`src/rtl/packmem_rd_cache.sv`:
```
// Single-entry bigword read cache in front of the packet memory ping-pong buffer.
// Caching is enabled by defining PACKMEM_RD_CACHE_EN; otherwise every read goes to memory.
module packmem_rd_cache #(
    parameter int unsigned ADDR_WIDTH         = 10,
    parameter int unsigned PACKMEM_DATA_WIDTH = 64,
    parameter int unsigned PLEN_WIDTH         = 32,
    parameter int unsigned BUF_IN             = 0,
    parameter int unsigned BUF_OUT            = 0
) (
    input  logic                          clk,
    input  logic                          rst,
    input  logic [ADDR_WIDTH-1:0]         word_rd_addra,
    input  logic                          rd_en,
    input  logic                          acc,
    input  logic                          rej,
    input  logic                          rdy_ack,
    output logic                          rdy,
    output logic [PACKMEM_DATA_WIDTH-1:0] bigword,
    output logic                          bigword_vld,
    output logic [PLEN_WIDTH-1:0]         byte_len,
    output logic [ADDR_WIDTH-1:0]         mem_rd_addr,
    output logic                          mem_rd_en,
    output logic                          mem_acc,
    output logic                          mem_rej,
    output logic                          mem_rdy_ack,
    input  logic                          mem_rdy,
    input  logic [PACKMEM_DATA_WIDTH-1:0] mem_bigword,
    input  logic                          mem_bigword_vld,
    input  logic [PLEN_WIDTH-1:0]         mem_byte_len
);

    localparam int unsigned MEM_LAT = 1 + BUF_IN + BUF_OUT;

    logic               hit;
    logic               miss;
    logic [MEM_LAT-1:0] miss_pipe;
    logic               miss_out;

    assign rdy         = mem_rdy;
    assign byte_len    = mem_byte_len;
    assign mem_rd_addr = word_rd_addra;
    assign mem_acc     = acc;
    assign mem_rej     = rej;
    assign mem_rdy_ack = rdy_ack;

    assign miss      = rd_en & ~hit;
    assign mem_rd_en = miss & rst;
    assign miss_out  = miss_pipe[MEM_LAT-1];

    // The cast keeps the low MEM_LAT bits, which also covers MEM_LAT == 1.
    always_ff @(posedge clk or negedge rst) begin
        if (!rst) begin
            miss_pipe <= '0;
        end else begin
            miss_pipe <= MEM_LAT'({miss_pipe, miss});
        end
    end

`ifdef PACKMEM_RD_CACHE_EN
    logic                          inval;
    logic [ADDR_WIDTH-1:0]         tag_r;
    logic                          tag_vld_r;
    logic [PACKMEM_DATA_WIDTH-1:0] data_r;
    logic [MEM_LAT-1:0]            hit_pipe;
    logic                          hit_out;

    assign inval   = acc | rej | rdy_ack;
    assign hit     = rd_en & tag_vld_r & (word_rd_addra == tag_r) & ~inval;
    assign hit_out = hit_pipe[MEM_LAT-1];

    // Tag follows the latest issued miss; a miss in a handover cycle targets the new buffer.
    always_ff @(posedge clk or negedge rst) begin
        if (!rst) begin
            tag_r     <= '0;
            tag_vld_r <= 1'b0;
        end else if (miss) begin
            tag_r     <= word_rd_addra;
            tag_vld_r <= 1'b1;
        end else if (inval) begin
            tag_vld_r <= 1'b0;
        end
    end

    always_ff @(posedge clk or negedge rst) begin
        if (!rst) begin
            data_r   <= '0;
            hit_pipe <= '0;
        end else begin
            hit_pipe <= MEM_LAT'({hit_pipe, hit});
            if (miss_out && mem_bigword_vld) begin
                data_r <= mem_bigword;
            end
        end
    end

    always_comb begin
        bigword     = '0;
        bigword_vld = hit_out | (miss_out & mem_bigword_vld);
        if (hit_out) begin
            bigword = data_r;
        end else if (miss_out) begin
            bigword = mem_bigword;
        end
    end
`else
    assign hit = 1'b0;

    always_comb begin
        bigword     = '0;
        bigword_vld = miss_out & mem_bigword_vld;
        if (miss_out) begin
            bigword = mem_bigword;
        end
    end
`endif

endmodule

```
`config.mk`:
```
export PLATFORM = ihp-sg13g2
export DESIGN_NAME = packmem_rd_cache
export DESIGN_NICKNAME = d
export VERILOG_FILES = /design/src/rtl/packmem_rd_cache.sv
export SDC_FILE = /design/constraint.sdc
export NUM_CORES = 1
export LEC_CHECK = 0
export ABC_AREA = 1
export BUFFER_PORTS_ARGS = -buffer_cell sg13g2_buf_2
export CAP_MARGIN = 20
export CORE_MARGIN = 22
export CORE_UTILIZATION = 26
export CTS_CLUSTER_DIAMETER = 60
export DETAILED_ROUTE_END_ITERATION = 16
export HOLD_SLACK_MARGIN = 0.15
export PLACE_DENSITY = 0.8
export SKIP_CTS_REPAIR_TIMING = 1
export SYNTH_ARGS = -nofsm -noshare
export SYNTH_HDL_FRONTEND = slang
export SYNTH_SLANG_ARGS = --single-unit
export TNS_END_PERCENT = 100
```
`constraint.sdc`:
```
create_clock -name clk -period 0.8 [get_ports clk]
set_clock_uncertainty 0.2 [all_clocks]
set_input_delay 0.16 -clock clk [delete_from_list [all_inputs] [get_ports clk]]
set_output_delay 0.16 -clock clk [all_outputs]
set_load 0.02 [all_outputs]
```
==> flow_summary.json, run 1 <==
{
  "std_cell_rows": 21,
  "comb-power_mw": 0.875,
  "setup_slack_ns": -0.177,
  "die_area_mm2": 0.0161,
  "layout-drive-gt1-share": 0.983,
  "slew_viol_final": 0,
  "wire_per_inst_um": 27.1,
  "leakage_nw": 239,
  "grt_pass1_wl_mm": 8.65,
  "tap_cells": 0,
  "antenna_cells": 0,
  "path_clk_slew_ns": 0,
  "syn2layout_area_growth_pct": 115,
  "core_mm2": 0.00655,
  "status": "complete, but fails checks",
  "synth_fp_nets": 300,
  "drt-total-wl_mm": 7.81,
  "die_y_um": 127,
  "worstSetupStartpointType": "flop",
  "drv_fanout": 0,
  "dp_slack_ns": -0.354,
  "ys_seq_area_frac": 0.0275,
  "rsz0062_at_grt": "yes",
  "holdWs_ns": 0.0616,
  "drc": 0,
  "final_nets": 404,
  "syn_avg_cell_area_um2": 9.57,
  "crit_family": "buffers and inverters",
  "initial_core_util": 0.272,
  "max_freq_mhz": 1020,
  "metal3_length_mm": 3.41,
  "cp_common_cell": "buf_8",
  "drtAntennaViolNets": 0,
  "largest_reg_flops": 1,
  "vias_per_cell": 4.09,
  "die_w_um": 127,
  "syn-cell-area_mm2": 0.00178,
  "worstPathCellList": "buf_8, buf_4, nand2_2, inv_2, buf_8",
  "cellPowerDensity_mw_per_mm2": 248,
  "worst_slew_pin_slew_ns": 0.0733,
  "grt_pass1_vias": 1106,
  "netlist_instances": 186,
  "cp-end-kind": "output port",
  "ys_seq_elements": 1,
  "gp_congestion": 0.648,
  "power.switching_mw": 0.360,
  "ir_drop_mv": 2.40,
  "layout_min_cycle_time_ns": 0.977,
  "switching_share": 0.380,
  "critPathBufInv": 4,
  "violations": "setup timing",
  "setup_tns_ns": -9.09,
  "hpwl_mm": 6.05,
  "power_leader": "combinational cells",
  "yosys.cell_types.count": 8,
  "finalSetupViolations": 65,
  "drt_iter0_markers": 49,
  "maxCapViolCount": 0,
  "io_pins": 226,
  "critical-path-slowest-cell": "dfrbpq_2",
  "layout_commonest_cell": "buf_2",
  "wl_metal4_um": 92,
  "metal2_length_mm": 4.30,
  "antenna_found_initial": 0,
  "timing.final.crit_share": 1.22,
  "max_stage_delay_ns": 0.20,
  "stdcell_area_mm2": 0.00382,
  "grt.total_usage": 0.0502,
  "slew_headroom": 0.971,
  "combPwrFrac": 0.923,
  "worstPathRequired_ns": 0.44,
  "path_class": "flop to output port",
  "mostFrequentLayoutCells": "82 x buf_2, 65 x nand2_2, 65 x inv_2",
  "via_count": 1178,
  "worst-path-max-fanout": 7,
  "min_path_type": "primary input to flop",
  "post_dp_cell_area_mm2": 0.00264,
  "final_util": 0.583,
  "pg_seq_mw": 0.0726,
  "portBuffers": 133,
  "hold_viol_final": 0,
  "maxUsedRoutingLayer": "Metal4",
  "overflow": 0,
  "p_int_mw": 0.587,
  "grt_max_degree": 9,
  "p_seq_frac": 0.077,
  "yosysWarnings": 1,
  "first_pass_iters": 4,
  "cp.arrival_ns": 0.62
}
-- final timing paths --
path	start	endpoint	slack [ns]	depth (start not counted)
min in group asynchronous	rst	miss_out	0.13	1
max in group asynchronous	rst	miss_out	0.25	1
max	miss_out	bigword[62]	-0.18	5
min	rd_en	miss_out	0.06	1
-- metrics by stage --
step | total power, mW | std cells
global route | 0.988 | 288
detailed placement | 0.631 | 282
CTS | 0.633 | 282
floorplan | 0.491 | 186
global placement | 0.620 | 280
finish | 0.948 | 288
-- cells by family (layout without fill, tap and decap cells) --
family / count (synthesis) / in the layout / synth area share
buf+inv: 119 / 221 / 0.601
simple gates: 66 / 66 / 0.371
flops: 1 / 1 / 0.0275
-- synthesized netlist by cell type (all sizes together) --
master	number	area, um2
buf	53	621
dfrbpq	1	49.0
inv	66	450
nand2	66	660
-- power by group through the flow --
stage	registers, mW	logic, mW	clock network [mW]
global route	0.0727	0.915	0
CTS	0.0724	0.560	0
detailed placement	0.0723	0.559	0
global placement	0.0721	0.548	0
floorplan	0.0721	0.419	0
-- layer usage --
metal | up-vias | track usage
Metal1 | 649 | -
Metal2 | 503 | 0.113
Metal3 | 26 | 0.0883
Metal4 | 0 | 0.00237
Metal5 | - | 0
-- final cells by class --
| cell class | instances | area (um2) |
|---|---|---|
| Fill cell | 333 | 2730 |
| Inverter | 66 | 477 |
| Multi-Input combinational cell | 66 | 715 |
| Sequential cell | 1 | 50.8 |
| Timing Repair Buffer | 155 | 2580 |
Note: power is estimated with default switching activity, not from simulation.
==> run 2: changes to the inputs <==
ABC_AREA = not set   (was 1)
CORE_UTILIZATION = 20   (was 26)
PLACE_DENSITY = 0.77   (was 0.8)
==> run 2 against run 1 <==
  * The flow still finishes with violations (setup timing)
  * Flip-flop and latch count unchanged
  * Critical path depth down 1
  * Sequential share of layout area up 0.28 points
  * Hold slack worse by 0.0050 ns
  * Utilization down 5.5 points
  * Sequential power down 0.6%
  * Die area down 5.1%
  * Cell area down 17%
  * Combinational power down 10%
  * Critical path type unchanged
  * Largest cell class unchanged
  * Largest power group unchanged
  * Highest routed layer unchanged
==> flow_summary.json, run 2 <==
{
  "grt_max_degree": 9,
  "final_nets": 330,
  "die_area_mm2": 0.0152,
  "initial_core_util": 0.211,
  "worst_slew_pin_slew_ns": 0.0651,
  "crit_family": "buffers and inverters",
  "synth_common_cells": "66 x and2_1, 46 x buf_1, 6 x buf_16",
  "setup_slack_ns": -0.133,
  "fill_cells": 313,
  "overflow": 0,
  "gp_congestion": 0.632,
  "power_leader": "combinational cells",
  "layout_commonest_cell": "buf_2",
  "cp-end-kind": "output port",
  "comb-power_mw": 0.786,
  "first_pass_iters": 4,
  "mostFrequentLayoutCells": "75 x buf_2, 71 x buf_8, 60 x and2_2",
  "syn2layout_area_growth_pct": 150,
  "synth_fp_nets": 234,
  "hpwl_mm": 5.91,
  "power.switching_mw": 0.280,
  "status": "complete, but fails checks",
  "netlist_instances": 120,
  "grt.total_usage": 0.0526,
  "largest_reg_flops": 1,
  "min_path_type": "primary input to flop",
  "grt_pass1_vias": 1022,
  "p_int_mw": 0.578,
  "p_seq_frac": 0.084,
  "core_mm2": 0.00599,
  "leakage_nw": 241,
  "worstPathCellList": "buf_8, buf_8, and2_2, buf_8",
  "antenna_cells": 0,
  "cp_common_cell": "buf_8",
  "portBuffers": 133,
  "path_class": "flop to output port",
  "ys_seq_area_frac": 0.0388,
  "drv_fanout": 0,
  "setup_tns_ns": -6.84,
  "timing.final.crit_share": 1.17,
  "ys.flop_type": "dfrbpq_1",
  "path_clk_slew_ns": 0,
  "violations": "setup timing",
  "post-place-cells": 214,
  "drtAntennaViolNets": 0,
  "rsz0062_at_grt": "yes",
  "holdWs_ns": 0.0566,
  "hold_viol_final": 0,
  "wire_per_inst_um": 36.5,
  "worst-path-max-fanout": 7,
  "via_count": 1013,
  "combPwrFrac": 0.916,
  "cp.arrival_ns": 0.57,
  "worstSetupStartpointType": "flop",
  "antenna_found_initial": 0,
  "cellPowerDensity_mw_per_mm2": 272,
  "layout-drive-gt1-share": 0.972,
  "min_from": "rd_en",
  "max_freq_mhz": 1070,
  "final_cells": 214,
  "synth_top_area_cell": "and2_1",
  "drt_iter0_markers": 37,
  "yosysMostFrequentCell": "and2_1",
  "pg_seq_mw": 0.0722,
  "maxCapViolCount": 0,
  "yosysWarnings": 1,
  "die_y_um": 123,
  "die_w_um": 123,
  "vias_per_cell": 4.73,
  "max_stage_delay_ns": 0.19,
  "yosys.cell_types.count": 5,
  "slew_viol_final": 0,
  "hold_path_depth": 1,
  "ys_seq_elements": 1,
  "std_cell_rows": 20,
  "syn_avg_cell_area_um2": 10.5,
  "hold_end": "miss_out",
  "worstPathRequired_ns": 0.44,
  "synth_top_area_frac": 0.474,
  "critical-path-slowest-cell": "dfrbpq_2",
  "drc": 0,
  "drt-total-wl_mm": 7.81,
  "slew_headroom": 0.974,
  "tap_cells": 0,
  "ir_drop_mv": 3.19,
  "syn-cell-area_mm2": 0.00126,
  "layout_min_cycle_time_ns": 0.933,
  "switching_share": 0.326,
  "critPathBufInv": 3,
  "synth.area.top_cells": "and2_1 47%, buf_1 26%, buf_16 22%",
  "finalSetupViolations": 65,
  "grt_pass1_wl_mm": 8.55,
  "io_pins": 226
}
[run 2: changes by cell type in the layout (fill, tap and decap cells not counted), sizes merged]
cell | before | now
and2 | 0 | 66
inv | 66 | 0
nand2 | 66 | 0
buf | 155 | 147
[run 2: layout make-up]
class	count	area (um2)	area share
repair buffers	147	2400	0.760
multi-input cells	66	708	0.224
flip-flops and latches	1	50.8	0.0161
[run 2: stage by stage]
step                total power [mW]  instance area, um2  utilization  setup slack, ns
floorplan                      0.471                1370            -          -0.0279
global placement               0.558                2130        0.355           -0.138
detailed placement             0.566                2130        0.355           -0.158
CTS                            0.567                2130        0.355           -0.160
global route                   0.889                3160        0.528           -0.157
finish                         0.858                3160        0.528           -0.133
[run 2: logic make-up after synthesis]
logic type	after synthesis	synth area share
AND/OR/NAND/NOR	66	0.474
buffers and inverters	53	0.487
flip-flops	1	0.0388
[run 2: routing by layer]
layer,wire (um),vias to the layer above,global-route usage
Metal5,0,-,0
Metal4,221,0,0.00579
Metal3,3570,44,0.0979
Metal2,4030,472,0.108
Metal1,-,497,-
[run 2: worst max-delay path by stage]
stage                         from     endpoint  slack [ns]  cells past startpoint
final                     miss_out  bigword[59]       -0.13                      4
after global routing      miss_out  bigword[59]       -0.16                      4
after CTS                 miss_out   bigword[3]       -0.16                      4
after detailed placement  miss_out  bigword[10]       -0.16                      4
after global placement    miss_out   bigword[3]       -0.14                      4
after floorplan           miss_out  bigword[11]       -0.03                      3
[run 2: power by group through the flow]
stage	clock (mW)	combinational [mW]	sequential [mW]
after global routing	0	0.816	0.0724
after global placement	0	0.486	0.0718
after detailed placement	0	0.493	0.0722
after floorplan	0	0.399	0.0720
after CTS	0	0.495	0.0722
